==> config.mk <==
export PLATFORM = ihp-sg13g2
export DESIGN_NAME = reg_serial_reader
export DESIGN_NICKNAME = d
export VERILOG_FILES = /design/src/rtl/reg_serial_reader_pkg.sv /design/src/rtl/reg_serial_reader_bit_counter.sv /design/src/rtl/reg_serial_reader.sv
export SDC_FILE = /design/constraint.sdc
export NUM_CORES = 1
export LEC_CHECK = 0
export ABC_CLOCK_PERIOD_IN_PS = 1500
export BUFFER_PORTS_ARGS = -buffer_cell sg13g2_buf_2
export CAP_MARGIN = 30
export CELL_PAD_IN_SITES_DETAIL_PLACEMENT = 0
export CELL_PAD_IN_SITES_GLOBAL_PLACEMENT = 2
export CORE_MARGIN = 35
export CORE_UTILIZATION = 35
export CTS_CLUSTER_SIZE = 5
export DETAILED_ROUTE_END_ITERATION = 12
export GPL_ROUTABILITY_DRIVEN = 0
export PLACE_DENSITY = 0.9
export SYNTH_ARGS = -nofsm -noshare
export SYNTH_HDL_FRONTEND = slang
export SYNTH_HIERARCHICAL = 1
export SYNTH_SLANG_ARGS = --single-unit
==> constraint.sdc <==
create_clock -name Clk -period 1.5 [get_ports Clk]
set_input_delay 0.075 -clock Clk [delete_from_list [all_inputs] [get_ports Clk]]
set_output_delay 0.075 -clock Clk [all_outputs]
set_load 0.01 [all_outputs]
==> src/rtl/reg_serial_reader_pkg.sv <==
// Shared definitions for the REG serial reader: FSM state encodings and width limits.
package reg_serial_reader_pkg;

  localparam int MAX_WIDTH = 64;

  typedef enum logic [1:0] {
    ST_IDLE = 2'd0,
    ST_DATA = 2'd1,
    ST_PAR  = 2'd2
  } state_t;

endpackage

==> src/rtl/reg_serial_reader_bit_counter.sv <==
// Loadable down-counter that tracks the remaining data beats of a frame.
module ser_bit_counter #(
  parameter int WIDTH = 4
) (
  input  logic             Clk,
  input  logic             Rst,
  input  logic             i_load,
  input  logic [WIDTH-1:0] i_load_val,
  input  logic             i_dec,
  output logic             o_zero
);

  logic [WIDTH-1:0] r_cnt;

  always_ff @(posedge Clk or negedge Rst) begin
    if (!Rst) begin
      r_cnt <= '0;
    end else if (i_load) begin
      r_cnt <= i_load_val;
    end else if (i_dec) begin
      r_cnt <= r_cnt - WIDTH'(1);
    end
  end

  assign o_zero = (r_cnt == '0);

endmodule

==> src/rtl/reg_serial_reader.sv <==
// Drains a parallel REG word onto a 1-bit valid/ready stream, with optional even parity.
module reg_serial_reader
  import reg_serial_reader_pkg::*;
#(
  parameter int DATAWIDTH = 8,
  parameter int MSB_FIRST = 1,
  parameter int PARITY_EN = 0
) (
  input  logic                 Clk,
  input  logic                 Rst,
  input  logic [DATAWIDTH-1:0] d,
  input  logic                 d_valid,
  output logic                 d_ready,
  output logic                 s_data,
  output logic                 s_valid,
  input  logic                 s_ready,
  output logic                 s_last,
  output logic                 busy
);

  localparam int CW = $clog2(DATAWIDTH + 1);

  state_t               r_state;
  state_t               w_state_nxt;
  logic [DATAWIDTH-1:0] r_shreg;
  logic [DATAWIDTH-1:0] w_shifted;
  logic                 r_par;
  logic                 w_load;
  logic                 w_shift;
  logic                 w_zero;
  logic                 w_out_bit;

  ser_bit_counter #(
    .WIDTH(CW)
  ) u_cnt (
    .Clk        (Clk),
    .Rst        (Rst),
    .i_load     (w_load),
    .i_load_val (CW'(DATAWIDTH - 1)),
    .i_dec      (w_shift),
    .o_zero     (w_zero)
  );

  // Shift toward the end being transmitted, zero-filling the vacated bit.
  assign w_shifted = (MSB_FIRST != 0) ? {r_shreg[DATAWIDTH-2:0], 1'b0}
                                      : {1'b0, r_shreg[DATAWIDTH-1:1]};
  assign w_out_bit = (MSB_FIRST != 0) ? r_shreg[DATAWIDTH-1] : r_shreg[0];

  assign busy    = (r_state != ST_IDLE);
  assign s_valid = busy;
  assign s_data  = (r_state == ST_PAR)  ? r_par :
                   (r_state == ST_DATA) ? w_out_bit : 1'b0;
  assign s_last  = (r_state == ST_PAR) ||
                   ((r_state == ST_DATA) && w_zero && (PARITY_EN == 0));

  // The final beat reopens the input so the next word loads without a bubble.
  assign d_ready = Rst && ((r_state == ST_IDLE) || (s_last && s_ready));

  always_comb begin
    w_state_nxt = r_state;
    w_load      = 1'b0;
    w_shift     = 1'b0;
    unique case (r_state)
      ST_IDLE: begin
        if (d_valid) begin
          w_load      = 1'b1;
          w_state_nxt = ST_DATA;
        end
      end
      ST_DATA: begin
        if (s_ready) begin
          if (!w_zero) begin
            w_shift = 1'b1;
          end else if (PARITY_EN != 0) begin
            w_state_nxt = ST_PAR;
          end else if (d_valid) begin
            w_load      = 1'b1;
            w_state_nxt = ST_DATA;
          end else begin
            w_state_nxt = ST_IDLE;
          end
        end
      end
      ST_PAR: begin
        if (s_ready) begin
          if (d_valid) begin
            w_load      = 1'b1;
            w_state_nxt = ST_DATA;
          end else begin
            w_state_nxt = ST_IDLE;
          end
        end
      end
      default: w_state_nxt = ST_IDLE;
    endcase
  end

  always_ff @(posedge Clk or negedge Rst) begin
    if (!Rst) begin
      r_state <= ST_IDLE;
      r_shreg <= '0;
      r_par   <= 1'b0;
    end else begin
      r_state <= w_state_nxt;
      if (w_load) begin
        r_shreg <= d;
        r_par   <= ^d;
      end else if (w_shift) begin
        r_shreg <= w_shifted;
      end
    end
  end

endmodule

==> ihp-sg13g2_excerpts/config.mk <==
# Some lines of ihp-sg13g2/config.mk
# A value set with ?= is a default, which the design's own settings replace.
export DONT_USE_CELLS += \
sg13g2_lgcp_1 \
sg13g2_sighold \
sg13g2_slgcp_1 \
sg13g2_dfrbp_2
export IO_PLACER_V ?= Metal2
export IO_PLACER_H ?= Metal3
export CORE_MARGIN ?= 17.5
export PLACE_DENSITY ?= 0.65
export MIN_ROUTING_LAYER    ?= Metal2
export MAX_ROUTING_LAYER    ?= Metal5
==> ihp-sg13g2_excerpts/tech.lef <==
# Some lines of ihp-sg13g2/lef/sg13g2_tech.lef
LAYER Metal1
  TYPE ROUTING ;
  DIRECTION HORIZONTAL ;
  PITCH 0.42 ;
  WIDTH 0.16 ;
END Metal1
LAYER Metal2
  TYPE ROUTING ;
  DIRECTION VERTICAL ;
  PITCH 0.48 ;
  WIDTH 0.20 ;
END Metal2
LAYER Metal3
  TYPE ROUTING ;
  DIRECTION HORIZONTAL ;
  PITCH 0.42 ;
  WIDTH 0.20 ;
END Metal3
LAYER Metal4
  TYPE ROUTING ;
  DIRECTION VERTICAL ;
  PITCH 0.48 ;
  WIDTH 0.20 ;
END Metal4
LAYER Metal5
  TYPE ROUTING ;
  DIRECTION HORIZONTAL ;
  PITCH 0.42 ;
  WIDTH 0.20 ;
END Metal5
# Some lines of ihp-sg13g2/lef/sg13g2_stdcell.lef
SITE CoreSite
  CLASS CORE ;
  SIZE 0.48 BY 3.78 ;
END CoreSite
==> ihp-sg13g2_excerpts/setRC.tcl <==
# Some lines of ihp-sg13g2/setRC.tcl
# kohm/um and pF/um, for estimates until the routed wires are extracted.
set_layer_rc -layer Metal2 -resistance 2.53519E-03 -capacitance 1.69121E-04
set_layer_rc -layer Metal3 -resistance 1.54329E-03 -capacitance 1.82832E-04
set_layer_rc -layer Metal4 -resistance 6.31424E-04 -capacitance 1.66454E-04
set_layer_rc -layer Metal5 -resistance 6.84051E-04 -capacitance 8.57431E-05
set_wire_rc -signal -resistance 2.07259E-03 -capacitance 1.73072E-04
set_wire_rc -clock -resistance 2.48603E-03 -capacitance 1.44812E-04
==> ihp-sg13g2_excerpts/cells.lib <==
/* Parts of the Liberty data used for synthesis and timing (excerpt, values as in the source). It
   holds, for a selection of cell families, the type with the most instances after synthesis of run
   1. Some cells of the worst setup path after layout of run 1 are included. Delay tables are given
   for some arcs of that path, cut to the rows and columns near its slews and loads. Other cells,
   attributes and tables are omitted. */
/* ihp-sg13g2/lib/sg13g2_stdcell_typ_1p20V_25C.lib */
library (sg13g2_stdcell_typ_1p20V_25C) {
  delay_model : table_lookup;
  capacitive_load_unit (1,pf);
  leakage_power_unit : "1pW";
  time_unit : "1ns";
  voltage_unit : "1V";
  input_threshold_pct_fall : 50;
  input_threshold_pct_rise : 50;
  nom_temperature : 25;
  nom_voltage : 1.2;
  output_threshold_pct_fall : 50;
  output_threshold_pct_rise : 50;
  slew_lower_threshold_pct_fall : 20;
  slew_lower_threshold_pct_rise : 20;
  slew_upper_threshold_pct_fall : 80;
  slew_upper_threshold_pct_rise : 80;
  operating_conditions (sg13g2_stdcell_typ_1p20V_25C) {
    process : 1;
    temperature : 25;
    voltage : 1.2;
  }
  lu_table_template (TIMING_DELAY_7x7ds1) {
    variable_1 : input_net_transition;
    variable_2 : total_output_net_capacitance;
  }
  cell (sg13g2_a21oi_2) {
    area : 14.5152;
    pin (Y) {
      direction : "output";
      function : "!((A1*A2)+B1)";
      timing () {
        related_pin : "A2";
        timing_sense : negative_unate;
        timing_type : combinational;
        cell_rise (TIMING_DELAY_7x7ds1) {
          index_1 ("0.0186, 0.0966, 0.174");
          index_2 ("0.001, 0.0468, 0.078");
          values ( \
            "0.0509954, 0.185723, 0.276053", \
            "0.0785486, 0.218856, 0.309313", \
            "0.0945351, 0.246691, 0.338073" \
          );
        }
      }
    }
    pin (A1) {
      direction : "input";
      capacitance : 0.00581304;
    }
    pin (A2) {
      direction : "input";
      capacitance : 0.00608028;
    }
    pin (B1) {
      direction : "input";
      capacitance : 0.00564011;
    }
  }
  cell (sg13g2_dfrbpq_1) {
    area : 48.9888;
    cell_leakage_power : 510.516;
    pin (Q) {
      direction : "output";
      function : "IQ";
      timing () {
        related_pin : "CLK";
        timing_sense : non_unate;
        timing_type : rising_edge;
        cell_fall (TIMING_DELAY_7x7ds1) {
          index_1 ("0.0186, 0.0966, 0.174");
          index_2 ("0.001, 0.0234");
          values ( \
            "0.154285, 0.209118", \
            "0.191894, 0.246853", \
            "0.217177, 0.272107" \
          );
        }
      }
    }
    pin (CLK) {
      direction : "input";
      capacitance : 0.00276968;
    }
    pin (D) {
      direction : "input";
      capacitance : 0.00141962;
    }
    pin (RESET_B) {
      direction : "input";
      capacitance : 0.00508666;
    }
    ff (IQ,IQN) {
      clear : "RESET_B'";
      clocked_on : "CLK";
      next_state : "D";
    }
  }
  cell (sg13g2_inv_1) {
    area : 5.4432;
    cell_leakage_power : 63.0032;
    pin (Y) {
      direction : "output";
      function : "!(A)";
    }
    pin (A) {
      direction : "input";
      capacitance : 0.00286745;
    }
  }
  cell (sg13g2_nand3_1) {
    area : 9.072;
    pin (Y) {
      direction : "output";
      function : "!(A*B*C)";
      timing () {
        related_pin : "C";
        timing_sense : negative_unate;
        timing_type : combinational;
        cell_fall (TIMING_DELAY_7x7ds1) {
          index_1 ("0.0186, 0.0966");
          index_2 ("0.001, 0.0234");
          values ( \
            "0.0571511, 0.192513", \
            "0.0828929, 0.223763" \
          );
        }
      }
    }
    pin (A) {
      direction : "input";
      capacitance : 0.00287977;
    }
    pin (B) {
      direction : "input";
      capacitance : 0.00300949;
    }
    pin (C) {
      direction : "input";
      capacitance : 0.00297917;
    }
  }
  cell (sg13g2_nor3_2) {
    area : 16.3296;
    pin (Y) {
      direction : "output";
      function : "!(A+B+C)";
      timing () {
        related_pin : "A";
        timing_sense : negative_unate;
        timing_type : combinational;
        cell_rise (TIMING_DELAY_7x7ds1) {
          index_1 ("0.0186, 0.0966");
          index_2 ("0.001, 0.0468");
          values ( \
            "0.0698204, 0.274513", \
            "0.0948904, 0.301871" \
          );
        }
      }
    }
    pin (A) {
      direction : "input";
      capacitance : 0.00575969;
    }
    pin (B) {
      direction : "input";
      capacitance : 0.0057518;
    }
    pin (C) {
      direction : "input";
      capacitance : 0.00557185;
    }
  }
  cell (sg13g2_o21ai_1) {
    area : 9.072;
    cell_leakage_power : 126.64;
    pin (Y) {
      direction : "output";
      function : "!((A1+A2)*B1)";
    }
    pin (A1) {
      direction : "input";
      capacitance : 0.00337155;
    }
    pin (A2) {
      direction : "input";
      capacitance : 0.0033406;
    }
    pin (B1) {
      direction : "input";
      capacitance : 0.00320963;
    }
  }
  cell (sg13g2_or2_1) {
    area : 9.072;
    cell_leakage_power : 114.895;
    pin (X) {
      direction : "output";
      function : "(A+B)";
    }
    pin (A) {
      direction : "input";
      capacitance : 0.00246875;
    }
    pin (B) {
      direction : "input";
      capacitance : 0.00229712;
    }
  }
  cell (sg13g2_or4_1) {
    area : 14.5152;
    pin (X) {
      direction : "output";
      function : "(A+B+C+D)";
      timing () {
        related_pin : "B";
        timing_sense : positive_unate;
        timing_type : combinational;
        cell_rise (TIMING_DELAY_7x7ds1) {
          index_1 ("0.0186, 0.0966");
          index_2 ("0.001, 0.0234, 0.039");
          values ( \
            "0.0667696, 0.135036, 0.178975", \
            "0.108124, 0.176745, 0.220636" \
          );
        }
      }
    }
    pin (A) {
      direction : "input";
      capacitance : 0.00258785;
    }
    pin (B) {
      direction : "input";
      capacitance : 0.00249715;
    }
    pin (C) {
      direction : "input";
      capacitance : 0.00246439;
    }
    pin (D) {
      direction : "input";
      capacitance : 0.00238229;
    }
  }
}
=== Yosys cells after proc, flatten, opt, wreduce, memory -nomap -nowiden ===
Cells that the tools add are included.

* Multiplexer cells: 20
* $add $sub $neg: 1
* Reductions and logical operators: 11
* Equal/unequal tests: 6

{| class="wikitable"
|+ Operators with widths
! cell !! number
|-
| 2-to-1 mux 8 bit || 2
|-
| 2-to-1 mux 1 bit || 10
|-
| 2-to-1 mux 2 bit || 4
|-
| 2-to-1 mux 4 bit || 2
|-
| != test 2 bit, second input constant || 4
|-
| parity 8 bit || 1
|-
| case mux 2 bit (3 select lines) || 1
|-
| zero test 4 bit || 1
|-
| AND reduction 4 bit || 1
|-
| nonzero test 2 bit || 2
|-
| subtractor 4 x 1 -> 4 bit, second input constant || 1
|-
| logical AND 1 bit || 3
|-
| case mux 1 bit (3 select lines) || 1
|-
| equality test 2 x 1 -> 1 bit, second input constant || 1
|-
| equality test 2 bit, second input constant || 1
|-
| zero test 2 bit || 1
|-
| logical OR 1 bit || 2
|}

* Word-level logic and storage cells: 42
* Input bits: 12
* Output and inout port bits: 5
* Register bits: 15

=== Depth between registers and ports, before layout ===
Gate-level depths: netlist of run 1.

* Word-level depth: 6
* Gate-level depth with buffers: 8
* Mapped depth without buffers: 7

=== Modules after synthesis ===
Netlist of run 1, hierarchy kept.

{| class="wikitable"
|+ Modules (own cells, without submodules)
! module !! times used !! cells an instance !! seq. area each (um^2) !! area each (um^2)
|-
| reg_serial_reader || 1 || 63 || 440.9 || 972.5
|-
| ser_bit_counter || 1 || 25 || 196.0 || 424.6
|}

=== Worst setup path before layout of run 1 ===
Ideal clock, no wire load.

* Path type: register to register
* Start point: reg u_cnt.r_cnt[0]
* End point: reg u_cnt.r_cnt[3]
* Required time: 1.375 ns
* Setup time: 0.125 ns
* Clock period less this slack: 1.162 ns
* Stages on the path, launching flop included: 9
* Arrival time: 1.037 ns
* Setup slack: 0.338 ns
* Buffers on the path: 1
* Path through: dfrbpq_1 > nor3_2 > nor2b_1 > nand2_2 > a21oi_2 > buf_8 > nand2b_1 > a21o_1 > nand3_1

* Word-level cells in the longest chain between the ends: 5
* Elaborated cells between the ends (all ways): 11
* Those cells by class: add/sub: 1; mux: 8; reduce/logical: 2

{| class="wikitable"
|+ RTL lines
! item !! line !! source
|-
| from (decl) || reg_serial_reader_bit_counter.sv:13 || <nowiki>logic [WIDTH-1:0] r_cnt;</nowiki>
|-
| from (signal assigned) || reg_serial_reader_bit_counter.sv:19 || <nowiki>r_cnt <= i_load_val;</nowiki>
|-
| from (signal assigned) || reg_serial_reader_bit_counter.sv:21 || <nowiki>r_cnt <= r_cnt - WIDTH'(1);</nowiki>
|-
| zero test 4 bit (*) || reg_serial_reader_bit_counter.sv:25 || <nowiki>assign o_zero = (r_cnt == '0);</nowiki>
|-
| named net w_zero || reg_serial_reader.sv:30 || <nowiki>logic w_zero;</nowiki>
|-
| 2-to-1 mux 1 bit (*) || reg_serial_reader.sv:72 || <nowiki>if (!w_zero) begin</nowiki>
|-
| 2-to-1 mux 1 bit (*) || reg_serial_reader.sv:71 || <nowiki>if (s_ready) begin</nowiki>
|-
| case mux 1 bit (3 select lines) (*) || reg_serial_reader.sv:63 || <nowiki>unique case (r_state)</nowiki>
|-
| named net w_load || reg_serial_reader.sv:28 || <nowiki>logic w_load;</nowiki>
|-
| 2-to-1 mux 4 bit or nonzero test 2 bit (tied branches) || - ||
|}

The timed path passes the listed nets; every way through them passes the cells marked *. The select of a mux whose other input is x is not followed.
A chain may end at the register's enable or synchronous reset.

=== Worst setup path after layout of run 1 ===
* Start point: reg u_cnt.r_cnt[0]
* End point: reg u_cnt.r_cnt[2]

Same word-level chain as after synthesis.

=== The excerpt's cells in the synthesized netlist of run 1 ===
{| class="wikitable"
|+ Cells by type
! cell !! number !! area of all instances (um^2)
|-
| dfrbpq_1 || 13 || 636.9
|-
| o21ai_1 || 10 || 90.7
|-
| or2_1 || 8 || 72.6
|-
| inv_1 || 8 || 43.5
|-
| nand3_1 || 3 || 27.2
|-
| nor3_2 || 1 || 16.3
|-
| a21oi_2 || 1 || 14.5
|-
| or4_1 || 1 || 14.5
|-
| other types (21) || 43 || 480.8
|-
| all cells || 88 || 1397.1
|}

=== Cell delays on the worst setup path of the routed design of run 1 ===
Loads are pin plus wire capacitance. Wire resistance can move a delay away from a plain table lookup.

* Path type: register to register
* Clock arrival at the launching flip-flop: 0.1694 ns

{| class="wikitable"
|+ Arcs
! cell !! arc !! transitions !! wire delay to the input (ns) !! input slew (ns) !! load capacitance (pF) !! cell delay (ns) !! arrival at the output (ns)
|-
| dfrbpq_1 || CLK->Q || rise->fall || 0.0000 || 0.0741 || 0.0152 || 0.2158 || 0.3852
|-
| nor3_2 || A->Y || fall->rise || 0.0001 || 0.0547 || 0.0102 || 0.1225 || 0.5078
|-
| nor2b_1 || B_N->Y || rise->rise || 0.0001 || 0.1023 || 0.0198 || 0.2172 || 0.7251
|-
| nand2_2 || A->Y || rise->fall || 0.0002 || 0.1779 || 0.0101 || 0.0900 || 0.8154
|-
| a21oi_2 || A2->Y || fall->rise || 0.0000 || 0.0657 || 0.0388 || 0.1816 || 0.9970
|-
| buf_2 || A->X || rise->rise || 0.0003 || 0.1814 || 0.0286 || 0.1633 || 1.1606
|-
| or4_1 || B->X || rise->rise || 0.0003 || 0.0714 || 0.0038 || 0.1032 || 1.2640
|-
| nand3_1 || C->Y || rise->fall || 0.0000 || 0.0295 || 0.0021 || 0.0676 || 1.3317
|}

* Arrival time: 1.3317 ns
* Required time: 1.5609 ns
* Setup slack: 0.2292 ns

==> results of run 1 <==
==> path summary, 6_finish.rpt <==
kind,endpoint,slack [ns],cells past startpoint
min reg2reg,r_shreg[6],0.38,2
min in group asynchronous,r_shreg[1],0.15,1
max reg2reg,u_cnt/r_cnt[2],0.23,7
max in group asynchronous,r_state[0],1.06,2
min,r_shreg[6],0.07,3
max,u_cnt/r_cnt[2],0.23,7
==> where the power goes <==
group	internal, µW	switching [µW]	total [µW]
registers	663	75.5	738
logic	196	187	383
clock network	42.3	70.6	113
total	901	333	1230
==> per-stage QoR <==
stage,util,cell area [µm²],total power [µW]
2_1_floorplan,-,1410,1020
3_3_place_gp,0.436,1550,1120
3_5_place_dp,0.436,1550,1140
4_1_cts,0.445,1590,1250
5_1_grt,0.445,1590,1310
6_report,0.445,1590,1230
==> synthesized netlist by cell type <==
library cell   n  area, µm²
nand3_1        3       27.2
dfrbpq_1      13        637
nor3_1         7       63.5
nor2_1         1       7.26
a221oi_1       7        102
nand2_1        4       29.0
nand2_2        1       10.9
a21oi_2        1       14.5
or2_1          8       72.6
or4_1          1       14.5
inv_1          8       43.5
nor2b_1        3       27.2
and2_1         4       36.3
tielo          1       7.26
buf_8          2       47.2
nand2b_2       2       29.0
buf_2          1       9.07
nor3_2         1       16.3
xnor2_1        1       14.5
a21o_1         1       12.7
inv_2          1       7.26
o21ai_1       10       90.7
a21oi_1        1       9.07
mux2_1         1       18.1
xor2_1         1       14.5
nand2b_1       1       9.07
tiehi          1       7.26
nor2b_2        1       12.7
buf_1          1       7.26
==> cells in the final DEF, fill, tap and decap left out, drive strengths merged, types with 2 or more instances in the layout <==
master / netlist / routed
buf: 4 / 27
dfrbpq: 13 / 13
o21ai: 10 / 10
inv: 9 / 10
or2: 8 / 8
nor3: 8 / 8
a221oi: 7 / 7
nand2: 5 / 5
and2: 4 / 4
nor2b: 4 / 4
nand3: 3 / 3
tiehi: 1 / 3
nand2b: 3 / 3
a21oi: 2 / 2
==> kinds of logic after synthesis <==
kind of cell | after synthesis | share of synthesized area
buffers and inverters | 13 | 0.0818
AO/OA/AOI/OAI | 20 | 0.164
other | 2 | 0.0104
AND/OR/NAND/NOR | 37 | 0.255
XOR/XNOR | 2 | 0.0208
multiplexers | 1 | 0.0130
flip-flops | 13 | 0.456
==> final cells by class <==
cell class	instances	area share
Inverter	9	0.0320
Tie cell	4	0.0183
Multi-Input combinational cell	60	0.398
Timing Repair Buffer	24	0.129
Sequential cell	13	0.402
Clock buffer	3	0.0172
Clock inverter	1	0.00343
==> flip-flops by register name (all words and copies together), names as in the netlist <==
register	cells
r_shreg	8
u_cnt/r_cnt	4
r_state	1
==> routing by layer <==
metal	routed length, µm	part of all wire
Metal2	1550	0.55
Metal3	1250	0.44
Metal4	7	0.0025
Metal5	0	0
==> critical path: stages, from the launching register on <==
cell,delay [ns]
dfrbpq_1,0.22
nor3_2,0.12
nor2b_1,0.22
nand2_2,0.09
a21oi_2,0.18
buf_2,0.16
or4_1,0.10
nand3_1,0.07
==> qor.yml, run 1 <==
multi_input_area_um2: 631
hpwl_um: 2300
grt_pass1_vias: 683
status: "finished, final reports clean"
clock.fmax_mhz: 787
p_per_area_nw_per_um2: 779
via_per_inst: 5.70
netlist_instances: 88
drv_slew: 0
htree_levels: 1
die-area_um2: 17700
critPathCaptureType: "flop"
vdd.ir_drop.worst_mv: 3.61
crit_path_max_fanout: 8
fp-row-count: 15
final_antenna_net_count: 0
drive_gt1_frac: 0.237
min_period_over_period: 0.847
synth_seq_area_share: 0.456
cts-hold-fix-buffers: 0
instances_no_fill: 114
startpoint: "u_cnt/r_cnt[0]"
synthToLayoutAreaGrowth_pct: 13.5
place_inst: 110
io_buffer_count: 16
drt_wl_total_um: 2810
use_metal3: 0.0384
fp.dieH_um: 133
grt_pass1_wl_um: 4510
synth_seq_cells: 13
grt.metal2_usage: 0.0549
hold_class: "input pin to flop"
dp_worst_setup_slack_ns: 0.241
clk_path_buf_depth: 2
vias: 650
first_pass_iters: 4
critical_path_class: "flop to flop"
setup_tns_ns: 0
hold_violations: 0
wl_per_cell_um: 24.6
fill_cells: 226
cts_setup_buffers: 0
tap_cells: 0
rsz0062_at_grt: "false"
netlist_area_um2: 1400
cts_root_buffer: "buf_2"
seqCellArea_um2: 637
cts_tree: "done"
grt-ovfl-total: 0
min_from: "d[6]"
finalSetupViolCount: 0
fin_nets: 127
required_ns: 1.56
yosys_warnings: 4
drt_iter0_markers: 79
grtUsagemetal4: 0
cts_inserted_buffers: 3
cts_resized: 0
period_minus_slack_ns: 1.27
cts.clk_slew.worst_paths_ns: 0.07
drv_fanout: 0
grt_usage: 0.0229
busiest_layer: "Metal2"
io_pins: 17
clock_latency_ns: 0.17
worst_ep_arrival_time_ns: 1.33
drc: 0
tightest_slew_ns: 0.221
core_area_um2: 3570
relSlewSlack: 0.912
synth_cell_types: 29
worstReg2RegStart: "u_cnt/r_cnt[0]"
p_leak_uw: 0.130
antenna_found_initial: 0
die_width_um: 133
start_util: 0.392
diodes: 0
layout_setup_ws_ns: 0.229
cp-start-kind: "flop"
grt_max_degree: 9
cap_violations: 0
worst_hold_slack_ns: 0.0749
skew_ns: 0.000680
clock_sinks: 13
synth_area_per_cell_um2: 15.9
(Power assumes the default switching activity.)
==> run 2: changes to the inputs <==
--- a/config.mk
+++ b/config.mk
@@ -5,7 +5,7 @@
 export SDC_FILE = /design/constraint.sdc
 export NUM_CORES = 1
 export LEC_CHECK = 0
-export ABC_CLOCK_PERIOD_IN_PS = 1500
+export ABC_CLOCK_PERIOD_IN_PS = 1200
 export BUFFER_PORTS_ARGS = -buffer_cell sg13g2_buf_2
 export CAP_MARGIN = 30
 export CELL_PAD_IN_SITES_DETAIL_PLACEMENT = 0
==> constraint.sdc (replaced) <==
create_clock -name Clk -period 1.2 [get_ports Clk]
set_input_delay 0.06 -clock Clk [delete_from_list [all_inputs] [get_ports Clk]]
set_output_delay 0.06 -clock Clk [all_outputs]
set_load 0.01 [all_outputs]
==> qor.yml, run 2 (synthesis gave the netlist of run 1 again) <==
min_period_over_period: 0.937  # was 0.847
tap_cells: 0  # unchanged
htree_levels: 1  # unchanged
core_area_um2: 3570  # unchanged
io_buffer_count: 16  # unchanged
wl_per_cell_um: 25.1  # was 24.6 µm
grt_pass1_wl_um: 4440  # was 4510 µm
critical_path.max_stage_delay_ns: 0.22  # about the same
mostFrequentLayoutCell: "buf_2"  # unchanged
largest_register_ffs: 8  # unchanged
crit_path_max_fanout: 8  # unchanged
first_pass_iters: 4  # unchanged
die-area_um2: 17700  # unchanged
worst_path_max_delay_cell: "dfrbpq_1"  # unchanged
top_regs: "r_shreg (8), u_cnt/r_cnt (4), r_state (1)"  # unchanged
period_minus_slack_ns: 1.12  # was 1.27 ns
drt_wl_total_um: 2940  # was 2810 µm
drive_gt1_frac: 0.248  # was 0.237
p_per_area_nw_per_um2: 972  # was 779 nW/µm²
clk_path_buf_depth: 2  # unchanged
drv_slew: 0  # unchanged
diodes: 0  # unchanged
cts_root_buffer: "buf_2"  # unchanged
vias: 653  # was 650
wl_metal3_um: 1220  # was 1250 µm
postLayoutCellArea_um2: 1610  # was 1590 µm²
skew_ns: 0.000957  # was 0.000680 ns
worst_ep_arrival_time_ns: 1.19  # was 1.33 ns
grt_max_degree: 9  # unchanged
hpwl_um: 2270  # was 2300 µm
regMostFlops: "r_shreg"  # unchanged
io_pins: 17  # unchanged
via_per_inst: 5.58  # was 5.70
layout_setup_ws_ns: 0.0755  # was 0.229 ns
cap_violations: 0  # unchanged
start_util: 0.392  # unchanged
place_inst: 110  # unchanged
path_cells: "nor3_2, nor2b_2, buf_1, nor2b_2, buf_1, a21oi_1, mux2_1"  # was nor3_2, nor2b_1, nand2_2, a21oi_2, buf_2, or4_1, nand3_1
grt_usage: 0.0228  # was 0.0229
drt-metal2-wl_um: 1700  # was 1550 µm
drt_iter0_markers: 60  # was 79
dr_wl_metal4_um: 15  # was 7 µm
mostFrequentLayoutCells: "21 x buf_2, 13 x dfrbpq_1, 10 x o21ai_1"  # was 20 x buf_2, 13 x dfrbpq_1, 10 x o21ai_1
die_width_um: 133  # unchanged
hold_class: "input pin to flop"  # unchanged
antenna_found_initial: 0  # unchanged
cts.clk_slew.worst_paths_ns: 0.07  # about the same
cts_tree: "done"  # unchanged
dp_worst_setup_slack_ns: 0.0294  # was 0.241 ns
clock_sinks: 13  # unchanged
hold_violations: 0  # unchanged
p_leak_uw: 0.126  # was 0.130 µW
placed_area_um2: 1550  # about the same
required_ns: 1.26  # was 1.56 ns
tightest_slew_ns: 0.209  # was 0.221 ns
instances_no_fill: 117  # was 114
drc: 0  # unchanged
cp_top_family: "simple AND/OR/NAND/NOR gates"  # unchanged
grt-ovfl-total: 0  # unchanged
clock_latency_ns: 0.17  # about the same
status: "finished, final reports clean"  # unchanged
relSlewSlack: 0.917  # was 0.912
critical_path_class: "flop to flop"  # unchanged
finalSetupViolCount: 0  # unchanged
fin_nets: 130  # was 127
critPathCaptureType: "flop"  # unchanged
synthToLayoutAreaGrowth_pct: 15.5  # was 13.5%
fp.dieH_um: 133  # unchanged
cts_inserted_buffers: 3  # unchanged
fp-row-count: 15  # unchanged
cp-start-kind: "flop"  # unchanged
grt_pass1_vias: 690  # was 683
clock.fmax_mhz: 889  # was 787 MHz
drv_fanout: 0  # unchanged
vdd.ir_drop.worst_mv: 6.35  # was 3.61 mV
final_antenna_net_count: 0  # unchanged
cp_num_buf_inv: 2  # was 1
[run 2: worst paths after layout]
| check | from | endpoint | slack [ns] | depth (start not counted) |
|---|---|---|---|---|
| max in group asynchronous | Rst | r_shreg[6] | 0.79 | 2 |
| setup reg to reg | u_cnt/r_cnt[0] | r_shreg[0] | 0.08 | 7 |
| setup / recovery | u_cnt/r_cnt[0] | r_shreg[0] | 0.08 | 7 |
| min in group asynchronous | Rst | r_shreg[0] | 0.13 | 1 |
| hold / removal | d[1] | r_shreg[1] | 0.06 | 3 |
| hold reg to reg | r_shreg[7] | r_shreg[7] | 0.37 | 2 |
[run 2: metrics by stage]
stage	hold WS [ns]	util	setup TNS [ns]	power [µW]
CTS	0.0506	0.444	0	1560
floorplan	0.157	-	0	1270
global placement	0.239	0.435	0	1410
global route	0.0437	0.452	-0.00169	1660
detailed placement	0.246	0.435	0	1420
finish	0.0591	0.452	0	1570
[run 2: final cells by class]
cell class	count	area, µm²
clock inverters	1	5.44
fillers	234	1950
clock buffers	3	27.2
tie cells	4	29.0
multi-input cells	60	635
repair buffers	27	229
flip-flops and latches	13	637
inverters	9	50.8
[run 2: worst min-delay path: stages]
cell      delay, ns
buf_2          0.06
inv_1          0.03
a221oi_1       0.06
[run 2: report_power, final]
part / total, µW / internal [µW] / switching, µW
Combinational: 500 / 258 / 242
Sequential: 926 / 829 / 97.7
Clock: 141 / 52.8 / 87.9
[run 2: timing repair]
| item | in CTS | in global routing |
|---|---|---|
| setup buffers | 0 | 3 |
| hold buffers | 0 | 0 |
| gates resized for setup | 0 | 3 |
| endpoints found under the setup margin | 0 | 11 |
[run 2: per-layer routing]
layer | global-route usage | vias to the layer above | part of all wire
Metal5 | 0 | - | 0
Metal4 | 0 | 0 | 0.0051
Metal3 | 0.0368 | 3 | 0.42
Metal2 | 0.0562 | 285 | 0.58
Metal1 | - | 365 | -
